## src/rtl/axi_rd_arb_pkg.sv

```systemverilog
// Shared types and constants for the AXI read-channel arbiter and its users.
package axi_rd_arb_pkg;

  localparam logic [1:0] RESP_OKAY   = 2'b00;
  localparam logic [1:0] RESP_SLVERR = 2'b10;

  localparam int AR_ADDR_W = 64;
  localparam int AR_ID_W   = 8;

  // Index width for a channel count; a single channel still needs one bit.
  function automatic int ch_width(input int num_ch);
    return (num_ch > 1) ? $clog2(num_ch) : 1;
  endfunction

  typedef struct packed {
    logic [AR_ADDR_W-1:0] addr;
    logic [7:0]           len;
    logic [2:0]           size;
    logic [1:0]           burst;
    logic [AR_ID_W-1:0]   id;
  } ar_req_t;

endpackage

```

## src/rtl/rr_arbiter.sv

```systemverilog
// Round-robin arbiter: one-hot grant to the first requester at or after rr_ptr.
// Pointer moves past the winner only when advance_i is high.
module rr_arbiter #(
  parameter  int NUM_REQ = 4,
  localparam int IDX_W   = (NUM_REQ > 1) ? $clog2(NUM_REQ) : 1
) (
  input  logic               clk,
  input  logic               rst,
  input  logic [NUM_REQ-1:0] req_i,
  input  logic               advance_i,
  output logic [NUM_REQ-1:0] gnt_o,
  output logic [IDX_W-1:0]   gnt_idx_o,
  output logic               any_o
);

  logic [IDX_W-1:0] rr_ptr_q, rr_ptr_d;
  logic [IDX_W:0]   sum;
  logic [IDX_W-1:0] idx;

  always_comb begin
    gnt_o     = '0;
    gnt_idx_o = '0;
    any_o     = 1'b0;
    sum       = '0;
    idx       = '0;
    for (int k = 0; k < NUM_REQ; k++) begin
      sum = {1'b0, rr_ptr_q} + (IDX_W+1)'(k);
      if (sum >= (IDX_W+1)'(NUM_REQ)) sum = sum - (IDX_W+1)'(NUM_REQ);
      idx = sum[IDX_W-1:0];
      if (!any_o && req_i[idx]) begin
        any_o      = 1'b1;
        gnt_o[idx] = 1'b1;
        gnt_idx_o  = idx;
      end
    end
    rr_ptr_d = rr_ptr_q;
    if (advance_i && any_o)
      rr_ptr_d = (gnt_idx_o == IDX_W'(NUM_REQ-1)) ? '0 : gnt_idx_o + 1'b1;
  end

  always_ff @(posedge clk or posedge rst) begin
    if (rst) rr_ptr_q <= '0;
    else     rr_ptr_q <= rr_ptr_d;
  end

endmodule

```

## src/rtl/axi_rd_arbiter.sv

```systemverilog
// N-to-1 AXI read arbiter: round-robin registered AR with channel-tagged ARID, RID-routed R.
// Define AXI_RD_ARB_RSLICE_EN to insert a two-entry skid buffer on the R path.
module axi_rd_arbiter
  import axi_rd_arb_pkg::*;
#(
  parameter  int NUM_CH    = 4,
  parameter  int ADDR_W    = 64,
  parameter  int DATA_W    = 512,
  parameter  int ID_W      = 4,
  parameter  int MAX_OUTST = 16,
  localparam int CH_W      = ch_width(NUM_CH),
  localparam int M_ID_W    = ID_W + CH_W
) (
  input  logic                     clk,
  input  logic                     rst,
  input  logic [NUM_CH-1:0]        s_arvalid,
  output logic [NUM_CH-1:0]        s_arready,
  input  logic [NUM_CH*ADDR_W-1:0] s_araddr,
  input  logic [NUM_CH*8-1:0]      s_arlen,
  input  logic [NUM_CH*3-1:0]      s_arsize,
  input  logic [NUM_CH*2-1:0]      s_arburst,
  input  logic [NUM_CH*ID_W-1:0]   s_arid,
  output logic [NUM_CH-1:0]        s_rvalid,
  input  logic [NUM_CH-1:0]        s_rready,
  output logic [DATA_W-1:0]        s_rdata,
  output logic [1:0]               s_rresp,
  output logic [ID_W-1:0]          s_rid,
  output logic                     s_rlast,
  output logic                     m_arvalid,
  input  logic                     m_arready,
  output logic [ADDR_W-1:0]        m_araddr,
  output logic [7:0]               m_arlen,
  output logic [2:0]               m_arsize,
  output logic [1:0]               m_arburst,
  output logic [M_ID_W-1:0]        m_arid,
  input  logic                     m_rvalid,
  output logic                     m_rready,
  input  logic [DATA_W-1:0]        m_rdata,
  input  logic [1:0]               m_rresp,
  input  logic                     m_rlast,
  input  logic [M_ID_W-1:0]        m_rid,
  output logic                     err_rid
);

  localparam int OW = $clog2(MAX_OUTST + 1);

  logic [NUM_CH-1:0] elig, gnt, ar_hs, r_dec;
  logic [CH_W-1:0]   gnt_idx;
  logic              any_elig, load;
  logic [OW-1:0]     outst_q [NUM_CH];
  logic [OW-1:0]     outst_d [NUM_CH];

  logic              m_arvalid_q;
  logic [ADDR_W-1:0] m_araddr_q;
  logic [7:0]        m_arlen_q;
  logic [2:0]        m_arsize_q;
  logic [1:0]        m_arburst_q;
  logic [M_ID_W-1:0] m_arid_q;
  logic              err_rid_q;

  always_comb begin
    for (int i = 0; i < NUM_CH; i++)
      elig[i] = s_arvalid[i] && (outst_q[i] < OW'(MAX_OUTST));
  end

  assign load = !m_arvalid_q || m_arready;

  rr_arbiter #(.NUM_REQ(NUM_CH)) u_rr (
    .clk       (clk),
    .rst       (rst),
    .req_i     (elig),
    .advance_i (load),
    .gnt_o     (gnt),
    .gnt_idx_o (gnt_idx),
    .any_o     (any_elig)
  );

  assign s_arready = gnt & {NUM_CH{load}};
  assign ar_hs     = s_arvalid & s_arready;

  always_ff @(posedge clk or posedge rst) begin
    if (rst)       m_arvalid_q <= 1'b0;
    else if (load) m_arvalid_q <= any_elig;
  end

  // Payload needs no reset: it is only observed while m_arvalid is high.
  always_ff @(posedge clk) begin
    if (load && any_elig) begin
      m_araddr_q  <= s_araddr[int'(gnt_idx)*ADDR_W +: ADDR_W];
      m_arlen_q   <= s_arlen[int'(gnt_idx)*8 +: 8];
      m_arsize_q  <= s_arsize[int'(gnt_idx)*3 +: 3];
      m_arburst_q <= s_arburst[int'(gnt_idx)*2 +: 2];
      m_arid_q    <= {gnt_idx, s_arid[int'(gnt_idx)*ID_W +: ID_W]};
    end
  end

  assign m_arvalid = m_arvalid_q;
  assign m_araddr  = m_araddr_q;
  assign m_arlen   = m_arlen_q;
  assign m_arsize  = m_arsize_q;
  assign m_arburst = m_arburst_q;
  assign m_arid    = m_arid_q;

  logic              r_vld, r_rdy, r_last, r_hit;
  logic [DATA_W-1:0] r_data;
  logic [1:0]        r_resp;
  logic [M_ID_W-1:0] r_id;
  logic [CH_W-1:0]   r_ch;

`ifdef AXI_RD_ARB_RSLICE_EN
  localparam int RW = DATA_W + 2 + 1 + M_ID_W;

  logic [RW-1:0] skid_q [2];
  logic          wr_ptr_q, rd_ptr_q, m_rready_q, push, pop;
  logic [1:0]    cnt_q, cnt_d;

  assign push  = m_rvalid && m_rready_q;
  assign pop   = r_vld && r_rdy;
  assign r_vld = (cnt_q != 2'd0);
  assign {r_data, r_resp, r_last, r_id} = skid_q[rd_ptr_q];
  assign cnt_d = cnt_q + 2'(push) - 2'(pop);

  always_ff @(posedge clk or posedge rst) begin
    if (rst) begin
      wr_ptr_q   <= 1'b0;
      rd_ptr_q   <= 1'b0;
      cnt_q      <= 2'd0;
      m_rready_q <= 1'b1;
    end else begin
      if (push) wr_ptr_q <= ~wr_ptr_q;
      if (pop)  rd_ptr_q <= ~rd_ptr_q;
      cnt_q      <= cnt_d;
      m_rready_q <= (cnt_d != 2'd2);
    end
  end

  always_ff @(posedge clk) begin
    if (push) skid_q[wr_ptr_q] <= {m_rdata, m_rresp, m_rlast, m_rid};
  end

  assign m_rready = m_rready_q;
`else
  assign r_vld    = m_rvalid;
  assign r_data   = m_rdata;
  assign r_resp   = m_rresp;
  assign r_last   = m_rlast;
  assign r_id     = m_rid;
  assign m_rready = r_rdy;
`endif

  assign r_ch = r_id[M_ID_W-1 -: CH_W];

  // A beat whose channel index matches no port is accepted and discarded.
  always_comb begin
    s_rvalid = '0;
    r_dec    = '0;
    r_rdy    = 1'b1;
    r_hit    = 1'b0;
    for (int i = 0; i < NUM_CH; i++) begin
      if (r_ch == CH_W'(i)) begin
        r_hit       = 1'b1;
        s_rvalid[i] = r_vld;
        r_rdy       = s_rready[i];
        r_dec[i]    = r_vld && s_rready[i] && r_last;
      end
    end
  end

  assign s_rdata = r_data;
  assign s_rresp = r_resp;
  assign s_rlast = r_last;
  assign s_rid   = r_id[ID_W-1:0];

  always_ff @(posedge clk or posedge rst) begin
    if (rst)                 err_rid_q <= 1'b0;
    else if (r_vld && !r_hit) err_rid_q <= 1'b1;
  end
  assign err_rid = err_rid_q;

  always_comb begin
    for (int i = 0; i < NUM_CH; i++) begin
      outst_d[i] = outst_q[i];
      case ({ar_hs[i], r_dec[i]})
        2'b10:   outst_d[i] = outst_q[i] + 1'b1;
        2'b01:   if (outst_q[i] != '0) outst_d[i] = outst_q[i] - 1'b1;
        default: outst_d[i] = outst_q[i];
      endcase
    end
  end

  always_ff @(posedge clk or posedge rst) begin
    if (rst) begin
      for (int i = 0; i < NUM_CH; i++) outst_q[i] <= '0;
    end else begin
      outst_q <= outst_d;
    end
  end

endmodule

```

## config.mk

```make
export PLATFORM = asap7
export DESIGN_NAME = axi_rd_arbiter
export DESIGN_NICKNAME = d
export VERILOG_FILES = /design/src/rtl/axi_rd_arb_pkg.sv /design/src/rtl/rr_arbiter.sv /design/src/rtl/axi_rd_arbiter.sv
export SDC_FILE = /design/constraint.sdc
export NUM_CORES = 1
export LEC_CHECK = 0
export BUFFER_PORTS_ARGS = -buffer_cell BUFx3_ASAP7_75t_R
export CAP_MARGIN = 40
export CORE_AREA = 1 1 49.5 49.7
export CORNER = WC
export DETAILED_ROUTE_END_ITERATION = 10
export DIE_AREA = 0 0 50.5 50.7
export PLACE_DENSITY_LB_ADDON = 0.1
export SLEW_MARGIN = 20
export SYNTH_ARGS = -nofsm -noshare
export SYNTH_HDL_FRONTEND = slang
export SYNTH_SLANG_ARGS = --single-unit
```

## constraint.sdc

```tcl
# times in ps, capacitances in fF
create_clock -name clk -period 1070 [get_ports clk]
set_input_delay 107 -clock clk [delete_from_list [all_inputs] [get_ports clk]]
set_output_delay 107 -clock clk [all_outputs]
set_load 0.5 [all_outputs]
```

==> impl_metrics.tcl <==
set metrics [dict create \
    synthAdderAreaFrac_pct 1.057 \
    cts-buffers-inserted 9 \
    grt_pass1_wl_um 10670 \
    synth_comb_area_leader "buffers and inverters" \
    reg2reg_slack_ps 305 \
    hpwl_um 7017 \
    finalCritPeriodShare_pct 71.48 \
    synth_xor_area_share_pct 1.142 \
    finClkSkew_ps 6.906 \
    fin_cells 1821 \
    max_freq_mhz 1307 \
    placed_cells 1805 \
    hold_depth 3 \
    postCtsSetupBuffers 0 \
    hold_slack_ps 92.57 \
    seq_area_frac_synth_pct 21.30 \
    tightest_slew_ps 198.5 \
    synth_top_area_share_pct 27.45 \
    final_util_pct 7.250 \
    rr_startpoint "u_rr.rr_ptr_q[0]$_DFFE_PP0P_" \
    gr-usage-all-layers_pct 3.859 \
    rsz0062_at_grt "false" \
    cts.clk_slew.worst_paths_ps 25 \
    dieArea_um2 2560 \
    drt-pass1-iter-count 6 \
    async_flop_share_pct 21.70 \
    grt_max_degree 55 \
    die_h_um 50.70 \
    synth-compound-area-share_pct 26.25 \
    cts_sinks 106 \
    hold-path-endpoint "m_arsize[0]$_DFFE_PP_" \
    yosysTopAreaCell "BUFx2" \
    syn-mean-instance-area_um2 0.1057 \
    hold_viol_final 0 \
    areaGrowthSynthToFinish_pct 10.43 \
    cp_max_fo 10 \
    cap_violations 0 \
    timing.setup.critical_path_class "register to register" \
    synth-simple-area-share_pct 18.84 \
    dieWidth_um 50.50 \
    portBuffers 432 \
    syn_area_um2 154.5 \
    min_period_ps 764.9 \
    htreeDepth 3 \
    report.final.slew_viol_count 0 \
    clk_latency_ps 82 \
    num_antenna_cells 0 \
    via_count 12000 \
    gr-total-overflow 0 \
    r2r.worst_path.cells 13 \
    start_util_pct 6.565 \
    synth_commonest_cells "BUFx2 (582), AND2x2 (169), AO21x1 (146)" \
    wl_per_cell_um 4.727 \
    detail_route.vias_per_cell 6.590 \
    leakage_nw 2055 \
    cp.arrival_ps 821 \
    gp_congestion 0.5146 \
    crit_path_end_kind "register" \
    cts_tree "done" \
    synth.ff_latch_count 106 \
    yosysWarnings 1 \
    cp-start-kind "register" \
    detail_route.wirelength_um 8608 \
    timing.final.ws_setup_ps 305.1 \
    cts_resized 0 \
    min_from "s_arsize[0]" \
    hold_buffers 0 \
    ys.flop_type "DFFHQNx1" \
    synth_area_leaders "BUFx2 (27%), DFFHQNx1 (16%), AND2x2 (9.6%), AO21x1 (8.3%), OA221x2 (7.8%)" \
    ioPinCount 1470 \
    power_density_nw_per_um2 4558 \
    layout.nets 2230 \
    drtAntennaViolNets 0 \
    irDropWorstVdd_mv 1.199 \
    yosysMostFrequentCell "BUFx2" \
    crit_required_ps 1126 \
    setup_tns_ps 0 \
    remaining_drc_errors 0 \
    hold_path_class "input pin to register" \
    clockBufferDepth 2 \
    drive_gt1_share_pct 60.15 \
    root_buffer "BUFx16f" \
    worst_r2r_endpoint "outst_q[8]$_DFFE_PP0P_" \
    max_slew_margin_pct 37.98 \
    first_iter_violations 82 \
    grt_pass1_vias 11760 \
    synth_cell_types 36 \
    rows 180 \
    place_ws_ps 293.5 \
    design.core.area_um2 2354 \
    outcome "finished, final reports clean" \
    syn_inst 1462 \
    setup_violations 0 \
]
[cell families after synthesis]
| family | Yosys count |
|---|---|
| AND/OR/NAND/NOR | 326 |
| buffers and inverters | 711 |
| AO/OA/AOI/OAI | 298 |
| XOR/XNOR | 11 |
| adder cells (fa/ha/maj) | 8 |
| other | 2 |
| flip-flops | 106 |
[layer usage]
metal | wire length, um | track usage (%) | up-vias
M6 | 671 | 2.964 | 38
M7 | 46 | 0.1685 | -
M4 | 1337 | 3.401 | 1072
M1 | - | - | 3997
M5 | 1118 | 2.639 | 444
M3 | 2722 | 5.312 | 786
M2 | 2711 | 6.456 | 5664
[per-stage QoR]
stage | cell area (um^2) | total power, mW
2_1_floorplan | 155.5 | 0.5582
3_3_place_gp | 165.4 | 0.6880
5_1_grt | 170.7 | 0.8344
6_report | 170.7 | 0.7780
4_1_cts | 170.7 | 0.8118
3_5_place_dp | 165.9 | 0.6869
[cells in the final DEF (no fill, tap or decap), types with 5 or more instances in the layout]
| cell | Yosys | layout |
|---|---|---|
| BUFx3 | 9 | 440 |
| AND2x2 | 169 | 169 |
| AO21x1 | 146 | 145 |
| INVx1 | 120 | 120 |
| DFFHQNx1 | 83 | 83 |
| NAND2x1 | 68 | 68 |
| OA221x2 | 52 | 52 |
| OA211x2 | 35 | 35 |
| OR2x2 | 34 | 34 |
| AO211x2 | 31 | 31 |
| DFFASRHQNx1 | 23 | 23 |
| TIEHIx1 | 1 | 23 |
| AND3x1 | 16 | 16 |
| BUFx2 | 582 | 13 |
| OA21x2 | 12 | 12 |
| NOR2x1 | 10 | 10 |
| XNOR2x2 | 10 | 10 |
| OR3x1 | 9 | 9 |
| BUFx16f | 0 | 9 |
| AND5x1 | 8 | 8 |
| FAx1 | 8 | 8 |
| AOI21x1 | 6 | 6 |
| BUFx5 | 0 | 6 |
| AOI22x1 | 5 | 5 |
[state kept, by name, summed over array words and instances (netlist names)]
signal	flops
m_araddr	64
outst_q	20
m_arlen	8
m_arid	6
m_arsize	3
m_arburst	2
u_rr.rr_ptr_q	2
m_arvalid	1
[final cells by class]
type,count,area [um^2]
fillers,8620,2183
multi-input cells,643,73.09
repair buffers,461,40.40
flip-flops and latches,106,32.92
well taps,451,13.15
inverters,120,5.249
clock buffers,12,4.199
tie cells,24,1.050
clock inverters,4,0.6124
[critical path: stages, from the launching register on]
cell         delay [ps]
DFFASRHQNx1         153
INVx1                38
AO21x1               41
AO22x1               45
AND3x1               75
NOR2x1               53
FAx1                 63
INVx1                34
FAx1                 44
INVx1                46
NAND2x1              29
AO32x1               45
AND3x1               37
AND3x1               35
[worst max-delay path by stage]
stage / to / startpoint / slack, ps
finish: outst_q[8]$_DFFE_PP0P_ / u_rr.rr_ptr_q[0]$_DFFE_PP0P_ / 305
global route: outst_q[8]$_DFFE_PP0P_ / u_rr.rr_ptr_q[0]$_DFFE_PP0P_ / 259
CTS: outst_q[8]$_DFFE_PP0P_ / u_rr.rr_ptr_q[0]$_DFFE_PP0P_ / 294
detailed placement: outst_q[8]$_DFFE_PP0P_ / u_rr.rr_ptr_q[0]$_DFFE_PP0P_ / 294
global placement: outst_q[8]$_DFFE_PP0P_ / u_rr.rr_ptr_q[0]$_DFFE_PP0P_ / 286
floorplan: outst_q[8]$_DFFE_PP0P_ / outst_q[4]$_DFFE_PP0P_ / 387
[power breakdown]
part	internal [mW]	switching (mW)
registers	0.180	0.0335
logic	0.237	0.208
clock network	0.0690	0.0485
total	0.486	0.289
Note: power is estimated with default switching activity, not from simulation.
